This run uses the IHP SG13G2 PDK with a modified .lib file. The gates' delay, capacitance and power values were changed, so the results differ from those of the original IHP SG13G2. The other PDK files (.lef, .gds, wire RC) are unchanged.

$ cat config.mk
export PLATFORM = ihp-sg13g2
export DESIGN_NAME = risc_controller
export DESIGN_NICKNAME = d
export VERILOG_FILES = /design/src/rtl/risc_pkg.sv /design/src/rtl/risc_controller_phase_counter.sv /design/src/rtl/risc_controller.sv
export SDC_FILE = /design/constraint.sdc
export NUM_CORES = 1
export LEC_CHECK = 0
export CAP_MARGIN = 20
export CELL_PAD_IN_SITES_DETAIL_PLACEMENT = 2
export CELL_PAD_IN_SITES_GLOBAL_PLACEMENT = 2
export CORE_AREA = 22 22 85 88
export CTS_BUF_LIST = sg13g2_buf_2
export DETAILED_ROUTE_END_ITERATION = 10
export DIE_AREA = 0 0 107 110
export DONT_BUFFER_PORTS = 1
export GPL_ROUTABILITY_DRIVEN = 0
export GPL_TIMING_DRIVEN = 0
export LIB_FILES = /design/modified/sg13g2_stdcell_typ_1p20V_25C.lib
export PLACE_DENSITY = 0.4
export SYNTH_ARGS = -nofsm -noshare
export SYNTH_HDL_FRONTEND = slang
export SYNTH_SLANG_ARGS = --single-unit
$ cat constraint.sdc
create_clock -name clk -period 2 [get_ports clk]
set_input_delay 0.4 -clock clk [delete_from_list [all_inputs] [get_ports clk]]
set_output_delay 0.4 -clock clk [all_outputs]
set_load 0.02 [all_outputs]
$ cat src/rtl/risc_pkg.sv
`default_nettype none
// +----------------------------------------------------------------------+
// | Module      : risc_pkg                                                |
// | Description : Shared opcode and phase encodings for the veriiRISC    |
// |               instruction sequencer.                                 |
// | Revision    : 1.0 - initial release                                  |
// +----------------------------------------------------------------------+
package risc_pkg;

  localparam int PHASE_WIDTH = 3;

  // Opcodes
  localparam logic [2:0] HLT = 3'd0;
  localparam logic [2:0] SKZ = 3'd1;
  localparam logic [2:0] ADD = 3'd2;
  localparam logic [2:0] AND = 3'd3;
  localparam logic [2:0] XOR = 3'd4;
  localparam logic [2:0] LDA = 3'd5;
  localparam logic [2:0] STO = 3'd6;
  localparam logic [2:0] JMP = 3'd7;

  // Phases
  localparam logic [PHASE_WIDTH-1:0] INST_ADDR  = 3'd0;
  localparam logic [PHASE_WIDTH-1:0] INST_FETCH = 3'd1;
  localparam logic [PHASE_WIDTH-1:0] INST_LOAD  = 3'd2;
  localparam logic [PHASE_WIDTH-1:0] IDLE       = 3'd3;
  localparam logic [PHASE_WIDTH-1:0] OP_ADDR    = 3'd4;
  localparam logic [PHASE_WIDTH-1:0] OP_FETCH   = 3'd5;
  localparam logic [PHASE_WIDTH-1:0] ALU_OP     = 3'd6;
  localparam logic [PHASE_WIDTH-1:0] STORE      = 3'd7;

  // Opcodes whose result comes back from memory into the accumulator.
  function automatic logic is_aluop(input logic [2:0] op);
    return (op == ADD) || (op == AND) || (op == XOR) || (op == LDA);
  endfunction

endpackage
`default_nettype wire

$ cat src/rtl/risc_controller_phase_counter.sv
`default_nettype none
// +----------------------------------------------------------------------+
// | Module      : phase_counter                                           |
// | Description : Wrapping phase counter with synchronous reset and      |
// |               count enable.                                          |
// | Ports       : clk, rst     - clock, sync active-high reset           |
// |               en_i         - advance one phase this cycle            |
// |               count_o      - current phase                           |
// | Revision    : 1.0 - initial release                                  |
// +----------------------------------------------------------------------+
module phase_counter
  import risc_pkg::*;
(
  input  logic                   clk,
  input  logic                   rst,
  input  logic                   en_i,
  output logic [PHASE_WIDTH-1:0] count_o
);

  logic [PHASE_WIDTH-1:0] count_q;
  logic [PHASE_WIDTH-1:0] count_d;

  // Natural binary overflow provides the 7 -> 0 wrap.
  assign count_d = en_i ? count_q + PHASE_WIDTH'(1) : count_q;

  always_ff @(posedge clk) begin
    if (rst) begin
      count_q <= INST_ADDR;
    end else begin
      count_q <= count_d;
    end
  end

  assign count_o = count_q;

endmodule
`default_nettype wire

$ cat src/rtl/risc_controller.sv
`default_nettype none
// +----------------------------------------------------------------------+
// | Module      : risc_controller                                         |
// | Description : Eight-phase instruction sequencer for veriiRISC. Decodes|
// |               phase and opcode into datapath load/enable strobes.    |
// | Ports       : clk, rst     - clock, sync active-high reset           |
// |               opcode, zero - IR opcode field, ALU zero flag          |
// |               phase        - current phase (debug)                   |
// |               sel, rd, ld_ir, halt, inc_pc, ld_ac, ld_pc, wr, data_e |
// |                            - datapath and memory control strobes     |
// | Revision    : 1.0 - initial release                                  |
// +----------------------------------------------------------------------+
module risc_controller
  import risc_pkg::*;
#(
  parameter int OP_WIDTH = 3
) (
  input  logic                clk,
  input  logic                rst,
  input  logic [OP_WIDTH-1:0] opcode,
  input  logic                zero,
  output logic [2:0]          phase,
  output logic                sel,
  output logic                rd,
  output logic                ld_ir,
  output logic                halt,
  output logic                inc_pc,
  output logic                ld_ac,
  output logic                ld_pc,
  output logic                wr,
  output logic                data_e
);

  logic                   halted_q;
  logic                   halted_d;
  logic [PHASE_WIDTH-1:0] phase_w;
  logic                   aluop_w;
  logic                   is_hlt_w;
  logic                   is_skz_w;
  logic                   is_sto_w;
  logic                   is_jmp_w;

  assign is_hlt_w = (opcode == HLT);
  assign is_skz_w = (opcode == SKZ);
  assign is_sto_w = (opcode == STO);
  assign is_jmp_w = (opcode == JMP);
  assign aluop_w  = is_aluop(opcode);

  // The halt decision is taken on the edge leaving OP_ADDR; the counter is
  // gated by the next-state flag so that same edge leaves phase parked at 4.
  assign halted_d = halted_q || ((phase_w == OP_ADDR) && is_hlt_w);

  always_ff @(posedge clk) begin
    if (rst) begin
      halted_q <= 1'b0;
    end else begin
      halted_q <= halted_d;
    end
  end

  phase_counter u_phase_counter (
    .clk     (clk),
    .rst     (rst),
    .en_i    (!halted_d),
    .count_o (phase_w)
  );

  assign phase = phase_w;

  always_comb begin
    sel    = 1'b0;
    rd     = 1'b0;
    ld_ir  = 1'b0;
    halt   = halted_q;
    inc_pc = 1'b0;
    ld_ac  = 1'b0;
    ld_pc  = 1'b0;
    wr     = 1'b0;
    data_e = 1'b0;
    case (phase_w)
      INST_ADDR: begin
        sel = 1'b1;
      end
      INST_FETCH: begin
        sel = 1'b1;
        rd  = 1'b1;
      end
      INST_LOAD, IDLE: begin
        sel   = 1'b1;
        rd    = 1'b1;
        ld_ir = 1'b1;
      end
      OP_ADDR: begin
        if (halted_q || is_hlt_w) begin
          halt = 1'b1;
        end else begin
          inc_pc = 1'b1;
        end
      end
      OP_FETCH: begin
        rd = aluop_w;
      end
      ALU_OP: begin
        rd     = aluop_w;
        inc_pc = is_skz_w && zero;
        ld_pc  = is_jmp_w;
        data_e = is_sto_w;
      end
      STORE: begin
        rd     = aluop_w;
        ld_ac  = aluop_w;
        ld_pc  = is_jmp_w;
        data_e = is_sto_w;
        wr     = is_sto_w;
      end
      default: begin
        sel = 1'b0;
      end
    endcase
  end

endmodule
`default_nettype wire
$ cat ihp-sg13g2_excerpts/config.mk
# Some lines of ihp-sg13g2/config.mk
# A value set with ?= is a default, which the design's own settings replace.
export DONT_USE_CELLS += \
sg13g2_lgcp_1 \
sg13g2_sighold \
sg13g2_slgcp_1 \
sg13g2_dfrbp_2
export IO_PLACER_V ?= Metal2
export IO_PLACER_H ?= Metal3
export CORE_MARGIN ?= 17.5
export PLACE_DENSITY ?= 0.65
export MIN_ROUTING_LAYER    ?= Metal2
export MAX_ROUTING_LAYER    ?= Metal5
$ cat ihp-sg13g2_excerpts/tech.lef
# Some lines of ihp-sg13g2/lef/sg13g2_tech.lef
LAYER Metal2
  TYPE ROUTING ;
  DIRECTION VERTICAL ;
  PITCH 0.48 ;
  WIDTH 0.20 ;
END Metal2
LAYER Metal3
  TYPE ROUTING ;
  DIRECTION HORIZONTAL ;
  PITCH 0.42 ;
  WIDTH 0.20 ;
END Metal3
LAYER Metal4
  TYPE ROUTING ;
  DIRECTION VERTICAL ;
  PITCH 0.48 ;
  WIDTH 0.20 ;
END Metal4
LAYER Metal5
  TYPE ROUTING ;
  DIRECTION HORIZONTAL ;
  PITCH 0.42 ;
  WIDTH 0.20 ;
END Metal5
# Some lines of ihp-sg13g2/lef/sg13g2_stdcell.lef
SITE CoreSite
  CLASS CORE ;
  SIZE 0.48 BY 3.78 ;
END CoreSite
$ cat ihp-sg13g2_excerpts/setRC.tcl
# Some lines of ihp-sg13g2/setRC.tcl
# kohm/um and pF/um, for estimates until the routed wires are extracted.
set_layer_rc -layer Metal2 -resistance 2.53519E-03 -capacitance 1.69121E-04
set_layer_rc -layer Metal3 -resistance 1.54329E-03 -capacitance 1.82832E-04
set_layer_rc -layer Metal4 -resistance 6.31424E-04 -capacitance 1.66454E-04
set_layer_rc -layer Metal5 -resistance 6.84051E-04 -capacitance 8.57431E-05
set_wire_rc -signal -resistance 2.07259E-03 -capacitance 1.73072E-04
set_wire_rc -clock -resistance 2.48603E-03 -capacitance 1.44812E-04
$ cat ihp-sg13g2_excerpts/modified/cells.lib
/* Modified .lib (not the original IHP SG13G2 values) */
/* Excerpt of the modified library that the flow read. Cells: for some kinds of gate, the type with
   the most instances after synthesis. Some cells of the worst setup path after layout are included.
   Delay tables are given for some arcs of that path, cut to the rows and columns near its slews and
   loads. Further tables are examples, with their first few index points only. Other cells,
   attributes and tables are omitted. */
/* /design/modified/sg13g2_stdcell_typ_1p20V_25C.lib (modified) */
library (sg13g2_stdcell_typ_1p20V_25C) {
  delay_model : table_lookup;
  capacitive_load_unit (1,pf);
  leakage_power_unit : "1pW";
  time_unit : "1ns";
  voltage_unit : "1V";
  nom_voltage : 1.2;
  power_lut_template (POWER_7x7ds1) {
    variable_1 : input_transition_time;
    variable_2 : total_output_net_capacitance;
  }
  lu_table_template (TIMING_DELAY_7x7ds1) {
    variable_1 : input_net_transition;
    variable_2 : total_output_net_capacitance;
  }
  power_lut_template (passive_POWER_7x1ds1) {
    variable_1 : input_transition_time;
  }
  cell (sg13g2_a21oi_1) {
    area : 9.072;
    cell_leakage_power : 106.464;
    pin (Y) {
      direction : "output";
      function : "!((A1*A2)+B1)";
      timing () {
        related_pin : "A1";
        timing_sense : negative_unate;
        timing_type : combinational;
        cell_rise (TIMING_DELAY_7x7ds1) {
          index_1 ("0.0186, 0.0966");
          index_2 ("0.001, 0.0234, 0.039");
          values ( \
            "0.045972, 0.175129, 0.263361", \
            "0.0711948, 0.206939, 0.295587" \
          );
        }
      }
    }
    pin (A1) {
      direction : "input";
      capacitance : 0.00268239;
    }
    pin (A2) {
      direction : "input";
      capacitance : 0.00271405;
    }
    pin (B1) {
      direction : "input";
      capacitance : 0.00256168;
    }
  }
  cell (sg13g2_and2_1) {
    area : 9.072;
    pin (X) {
      direction : "output";
      function : "(A*B)";
      timing () {
        related_pin : "B";
        timing_sense : positive_unate;
        timing_type : combinational;
        cell_rise (TIMING_DELAY_7x7ds1) {
          index_1 ("0.0966, 0.174, 0.3294, 0.6408");
          index_2 ("0.001, 0.0234");
          values ( \
            "0.110942, 0.186841", \
            "0.133917, 0.211122", \
            "0.167058, 0.247014", \
            "0.212436, 0.300825" \
          );
        }
      }
    }
    pin (A) {
      direction : "input";
      capacitance : 0.00172894;
    }
    pin (B) {
      direction : "input";
      capacitance : 0.00172456;
    }
  }
  cell (sg13g2_and4_1) {
    area : 14.5152;
    cell_leakage_power : 199.001;
    pin (X) {
      direction : "output";
      function : "(A*B*C*D)";
    }
    pin (A) {
      direction : "input";
      capacitance : 0.00161144;
    }
    pin (B) {
      direction : "input";
      capacitance : 0.00169714;
    }
    pin (C) {
      direction : "input";
      capacitance : 0.00169401;
    }
    pin (D) {
      direction : "input";
      capacitance : 0.00169942;
    }
  }
  cell (sg13g2_buf_1) {
    area : 7.2576;
    pin (X) {
      direction : "output";
      function : "A";
      timing () {
        related_pin : "A";
        timing_sense : positive_unate;
        timing_type : combinational;
        cell_rise (TIMING_DELAY_7x7ds1) {
          index_1 ("0.0186, 0.0966");
          index_2 ("0.001, 0.0234, 0.039");
          values ( \
            "0.0442338, 0.10263, 0.141413", \
            "0.0738471, 0.132813, 0.171659" \
          );
        }
      }
    }
    pin (A) {
      direction : "input";
      capacitance : 0.00203705;
    }
  }
  cell (sg13g2_buf_16) {
    area : 45.36;
    cell_leakage_power : 2313.6;
    pin (X) {
      direction : "output";
      function : "A";
      timing () {
        related_pin : "A";
        timing_sense : positive_unate;
        timing_type : combinational;
        cell_rise (TIMING_DELAY_7x7ds1) {
          index_1 ("0.174, 0.3294");
          index_2 ("0.001, 0.3744");
          values ( \
            "0.105043, 0.173735", \
            "0.136643, 0.209124" \
          );
        }
      }
      internal_power () {
        related_pin : "A";
        rise_power (POWER_7x7ds1) {
          index_1 ("0.0186, 0.0966, 0.174");
          index_2 ("0.001, 0.3744");
          values ( \
            "0.0651903, 0.0725459", \
            "0.0641652, 0.0692707", \
            "0.0652094, 0.0681518" \
          );
        }
      }
    }
    pin (A) {
      direction : "input";
      capacitance : 0.0153449;
    }
  }
  cell (sg13g2_dfrbpq_1) {
    area : 48.9888;
    cell_leakage_power : 699.407;
    pin (Q) {
      direction : "output";
      function : "IQ";
      timing () {
        related_pin : "CLK";
        timing_sense : non_unate;
        timing_type : rising_edge;
        cell_rise (TIMING_DELAY_7x7ds1) {
          index_1 ("0.0186, 0.0966");
          index_2 ("0.0234, 0.039, 0.0648");
          values ( \
            "0.248143, 0.296657, 0.377151", \
            "0.290866, 0.33951, 0.419604" \
          );
        }
      }
    }
    pin (CLK) {
      direction : "input";
      capacitance : 0.00274198;
      internal_power () {
        rise_power (passive_POWER_7x1ds1) {
          index_1 ("0.0186, 0.0966");
          values ( \
            "0.00817463, 0.00788877" \
          );
        }
      }
    }
    pin (D) {
      direction : "input";
      capacitance : 0.00140542;
    }
    pin (RESET_B) {
      direction : "input";
      capacitance : 0.00503579;
    }
    ff (IQ,IQN) {
      clear : "RESET_B'";
      clocked_on : "CLK";
      next_state : "D";
    }
  }
  cell (sg13g2_inv_1) {
    area : 5.4432;
    cell_leakage_power : 85.0543;
    pin (Y) {
      direction : "output";
      function : "!(A)";
      timing () {
        related_pin : "A";
        timing_sense : negative_unate;
        timing_type : combinational;
        cell_rise (TIMING_DELAY_7x7ds1) {
          index_1 ("0.0186, 0.0966, 0.174");
          index_2 ("0.001, 0.0234, 0.039");
          values ( \
            "0.0341374, 0.140929, 0.212707", \
            "0.0661234, 0.211449, 0.286088", \
            "0.0821024, 0.26731, 0.350653" \
          );
        }
      }
    }
    pin (A) {
      direction : "input";
      capacitance : 0.00203589;
    }
  }
  cell (sg13g2_nand3b_1) {
    area : 12.7008;
    cell_leakage_power : 217.929;
    pin (Y) {
      direction : "output";
      function : "!(!A_N*B*C)";
    }
    pin (A_N) {
      direction : "input";
      capacitance : 0.00186695;
    }
    pin (B) {
      direction : "input";
      capacitance : 0.0024974;
    }
    pin (C) {
      direction : "input";
      capacitance : 0.00251147;
    }
  }
  cell (sg13g2_nand4_1) {
    area : 10.8864;
    pin (Y) {
      direction : "output";
      function : "!(A*B*C*D)";
      timing () {
        related_pin : "B";
        timing_sense : negative_unate;
        timing_type : combinational;
        cell_fall (TIMING_DELAY_7x7ds1) {
          index_1 ("0.0186, 0.0966, 0.174");
          index_2 ("0.001, 0.0234");
          values ( \
            "0.11182, 0.391241", \
            "0.152454, 0.441523", \
            "0.181392, 0.489204" \
          );
        }
      }
    }
    pin (A) {
      direction : "input";
      capacitance : 0.00241167;
    }
    pin (B) {
      direction : "input";
      capacitance : 0.00252869;
    }
    pin (C) {
      direction : "input";
      capacitance : 0.00254442;
    }
    pin (D) {
      direction : "input";
      capacitance : 0.00251945;
    }
  }
  cell (sg13g2_nor2_1) {
    area : 7.2576;
    cell_leakage_power : 67.9973;
    pin (Y) {
      direction : "output";
      function : "!(A+B)";
      internal_power () {
        related_pin : "B";
        rise_power (POWER_7x7ds1) {
          index_1 ("0.0186, 0.0966");
          index_2 ("0.001, 0.0234");
          values ( \
            "0.00141704, 0.00168208", \
            "0.00136412, 0.0015214" \
          );
        }
      }
    }
    pin (A) {
      direction : "input";
      capacitance : 0.00273661;
    }
    pin (B) {
      direction : "input";
      capacitance : 0.00262715;
    }
  }
  cell (sg13g2_nor2_2) {
    area : 10.8864;
    pin (Y) {
      direction : "output";
      function : "!(A+B)";
      timing () {
        related_pin : "B";
        timing_sense : negative_unate;
        timing_type : combinational;
        cell_rise (TIMING_DELAY_7x7ds1) {
          index_1 ("0.174, 0.3294, 0.6408");
          index_2 ("0.001, 0.0234, 0.039");
          values ( \
            "0.0776825, 0.202016, 0.265531", \
            "0.0959905, 0.256246, 0.333359", \
            "0.120028, 0.33315, 0.433655" \
          );
        }
      }
    }
    pin (A) {
      direction : "input";
      capacitance : 0.00522299;
    }
    pin (B) {
      direction : "input";
      capacitance : 0.00504389;
    }
  }
  cell (sg13g2_or3_2) {
    area : 14.5152;
    cell_leakage_power : 187.424;
    pin (X) {
      direction : "output";
      function : "(A+B+C)";
      timing () {
        related_pin : "A";
        timing_sense : positive_unate;
        timing_type : combinational;
        cell_rise (TIMING_DELAY_7x7ds1) {
          index_1 ("0.0186, 0.0966");
          index_2 ("0.001, 0.0468");
          values ( \
            "0.0826603, 0.16442", \
            "0.131252, 0.213796" \
          );
        }
      }
    }
    pin (A) {
      direction : "input";
      capacitance : 0.00191341;
    }
    pin (B) {
      direction : "input";
      capacitance : 0.00186594;
    }
    pin (C) {
      direction : "input";
      capacitance : 0.00177357;
    }
  }
  cell (sg13g2_tiehi) {
    area : 7.2576;
    cell_leakage_power : 46.4529;
    pin (L_HI) {
      direction : "output";
      function : "1";
    }
  }
  cell (sg13g2_xnor2_1) {
    area : 14.5152;
    cell_leakage_power : 198.662;
    pin (Y) {
      direction : "output";
      function : "!(A^B)";
      timing () {
        related_pin : "A";
        timing_sense : non_unate;
        timing_type : combinational;
        cell_rise (TIMING_DELAY_7x7ds1) {
          index_1 ("0.0186, 0.0966, 0.174");
          index_2 ("0.001, 0.0234, 0.039");
          values ( \
            "0.0630995, 0.216241, 0.320563", \
            "0.0950478, 0.253556, 0.3583", \
            "0.114895, 0.285786, 0.391434" \
          );
        }
      }
    }
    pin (A) {
      direction : "input";
      capacitance : 0.00410391;
    }
    pin (B) {
      direction : "input";
      capacitance : 0.00371447;
    }
  }
}
The following results are with the modified .lib, not the original.
# Cells and area after synthesis, for the excerpt's cell types
# synth_cells_by_type
cell	n	total_area_um2
nor2_1	8	58.1
dfrbpq_1	4	196.0
inv_1	3	16.3
xnor2_1	2	29.0
nand3b_1	2	25.4
nand4_1	2	21.8
a21oi_1	2	18.1
buf_16	1	45.4
and4_1	1	14.5
or3_2	1	14.5
nor2_2	1	10.9
and2_1	1	9.1
tiehi	1	7.3
types not in the excerpt (7)	8	81.6
all cells	37	547.9

# Worst setup path after layout, arc by arc
# Extracted parasitics: loads include the wires, and delays are computed at the effective capacitance, not at the whole load.
# layout_launch
path_type	reg2out
launch_clk_at_ns	0.1188
# layout_path_arcs
cell	pins	edges	input_wire_delay_ns	in_slew_ns	load_pF	arc_delay_ns	out_arrival_ns
dfrbpq_1	CLK -> Q	rise -> rise	0.0000	0.0264	0.0390	0.3006	0.4194
buf_16	A -> X	rise -> rise	0.0003	0.1826	0.0136	0.1091	0.5288
buf_1	A -> X	rise -> rise	0.0002	0.0228	0.0278	0.1149	0.6439
nand4_1	B -> Y	rise -> fall	0.0002	0.1059	0.0091	0.2608	0.9050
nor2_2	B -> Y	fall -> rise	0.0001	0.2513	0.0276	0.2475	1.1525
and2_1	B -> X	rise -> rise	0.0003	0.2054	0.0223	0.2145	1.3673
# layout_capture
t_arrival_ns	1.3676
required_ns	1.6000
slack_ns	0.2324

The following results are with the modified .lib, not the original.
==> run summary <==
slowest CP cell -> dfrbpq_1
dpl cells -> 41
# nets final -> 52
endpoints failing hold -> 0
highest-count cells in the layout ignoring fill and taps -> nor2_1, dfrbpq_1, tiehi, inv_1, buf_2
Final Non-Filler Cells -> 44
die width -> 107 µm
IO Pins -> 18
crit share post-route -> 88.38%
leakage -> 174.9 nW
clock tree buffer depth -> 2
critical path class -> register to primary output
Power Density -> 287.1 mW/mm²
total grt overflow -> 0
total CTS buffers -> 3
Initial DRC Count -> 8
post-synthesis sequential area ratio -> 35.76%
warnings from Yosys -> 1
P&R area growth vs syn -> 10.26%
Setup TNS Final -> 0 ns
Die ar. -> 0.01177 mm²
Synth top area share -> 35.76%
Clock Latency Late Sink -> 0.12 ns
Post-CTS Setup Bufs -> 0
Critical Path RT -> 1.60 ns
Vias -> 254
CTS Sinks -> 4
CP delay by family, top -> simple AND/OR/NAND/NOR gates
Slew @ Worst Pin -> 0.2982 ns
ranking of synthesized cells by area -> dfrbpq_1, nor2_1, buf_16
1st-pass router iterations -> 2
Worst-path clk slew -> 0.03 ns
CP arrival -> 1.37 ns
Worst VDD drop -> 0.4433 mV
PortBufs -> 0
Slew Limit Fails -> 0
largest net degree at the start of global routing -> 9
post-DP HPWL -> 1237 µm
most common cell after layout, fill and taps aside -> nor2_1
Util after Layout -> 14.95%
initial core utilization -> 13.56%
CTS tree -> done
flops & latches, synth -> 4
Tmin final -> 1.768 ns
WP buf/inv -> 2
total detailed-routing wirelength -> 1457 µm
layout cell share with drive strength beyond 1 -> 13.64%
cts repair resizes -> 0
WL per Instance -> 33.11 µm
vias per std cell -> 5.773
Startpoint Class -> register
post-route antenna net violation count -> 0
total track usage -> 1.878%
Max Fanout on Critical Path -> 8
via count of the first global-routing pass -> 278
Peak Freq -> 565.8 MHz
maxcap violations -> 0
initial antenna violation count -> 0
skew final -> 0.004266 ns
Slew HR -> 88.11%
Cell Rows -> 17
Die Ht -> 110 µm
run status -> completed
WHS -> 0.3276 ns
Yosys top cell by area -> dfrbpq_1
CTS H-tree lvls -> 1
CP max stage delay -> 0.30 ns
Netlist Area Pre-Place -> 547.9 µm²
Synth Area per Inst -> 14.81 µm²
first-pass GRT wire length -> 2131 µm
max-fanout violation count -> 0
Mapped Cells -> 37
Core ar. -> 0.004041 mm²
# hold bufs at CTS -> 0
well tap count -> 0
CP endpoint kind -> primary output
Remaining DRCs -> 0
# setup viols final -> 0
RSZ-0062 raised after global routing -> false
Unique masters post-synth -> 20
Clock Tree Root -> buf_2
worst hold path type -> input port to register
critical-path cell list -> buf_16, buf_1, nand4_1, nor2_2, and2_1
Ant. Diodes -> 0
[flip-flops by register name, indices dropped and copies added, names as in the netlist]
| register | count |
|---|---|
| u_phase_counter.count_o | 3 |
| halted_q | 1 |
[worst register-to-register path, delay by kind of cell, from the launching register on]
family	cells	stage delay, ns
xor gates and xnor gates	1	0.18
DFF	1	0.32
buffers and inverters	1	0.34
and+or+nand+nor	1	0.07
[cell families (layout without fill, tap and decap cells)]
kind of cell,after synthesis,after routing,share of synthesized area [%]
AND/OR/NAND/NOR,23,23,40.40
flip-flops,4,4,35.76
buffers and inverters,4,8,11.26
XOR/XNOR,3,3,7.947
AO/OA/AOI/OAI,2,2,3.311
other,1,4,1.325
[Yosys cell counts]
cell type and instances:
or3_2 1, nor3_1 1, nand2b_1 1, inv_1 3, nand2_1 1, a21oi_1 2, or3_1 1, nor2_1 8
xor2_1 1, nor4_1 1, and2_1 1, nand4_1 2, nor2b_1 2, buf_16 1, nor2_2 1, tiehi 1
nand3b_1 2, dfrbpq_1 4, xnor2_1 2, and4_1 1
[final timing paths]
check	slack, ns	depth (start not counted)	from	endpoint
min	0.33	1	rst	halted_q
max	0.23	5	u_phase_counter.count_o[1]	wr
max reg2reg	0.94	3	u_phase_counter.count_o[2]	u_phase_counter.count_o[2]
min reg2reg	0.44	2	halted_q	halted_q
[stage by stage]
stage / cell area (µm²) / setup WS (ns) / total power, W
floorplan: 569.7 / 0.5942 / 0.0001189
global placement: 569.7 / 0.4983 / 0.0001265
detailed placement: 577.0 / 0.3461 / 0.0001274
CTS: 604.2 / 0.2075 / 0.0001776
global route: 604.2 / 0.09996 / 0.0001852
finish: 604.2 / 0.2324 / 0.0001734
[area by class of cell]
type,instances,area (µm²)
buffer,1,45.36
fill,313,3436
multi-input combinational,28,283.0
sequential,4,196.0
inverter,3,16.33
clock buffer,3,27.22
timing repair buffer,1,7.258
tie,4,29.03
[metal layers]
layer,vias up,wire (µm),global-route usage [%]
Metal1,135,-,-
Metal2,119,926,5.596
Metal3,0,531,2.293
Metal4,0,0,0
Metal5,-,0,0
[power breakdown]
part / internal (W) / total [W] / switching (W)
Clock: 0.0000261 / 0.0000485 / 0.0000222
Sequential: 0.0000853 / 0.0000940 / 0.00000868
Combinational: 0.0000142 / 0.0000310 / 0.0000168
Total: 0.000126 / 0.000173 / 0.0000477
(Power assumes the default switching activity.)
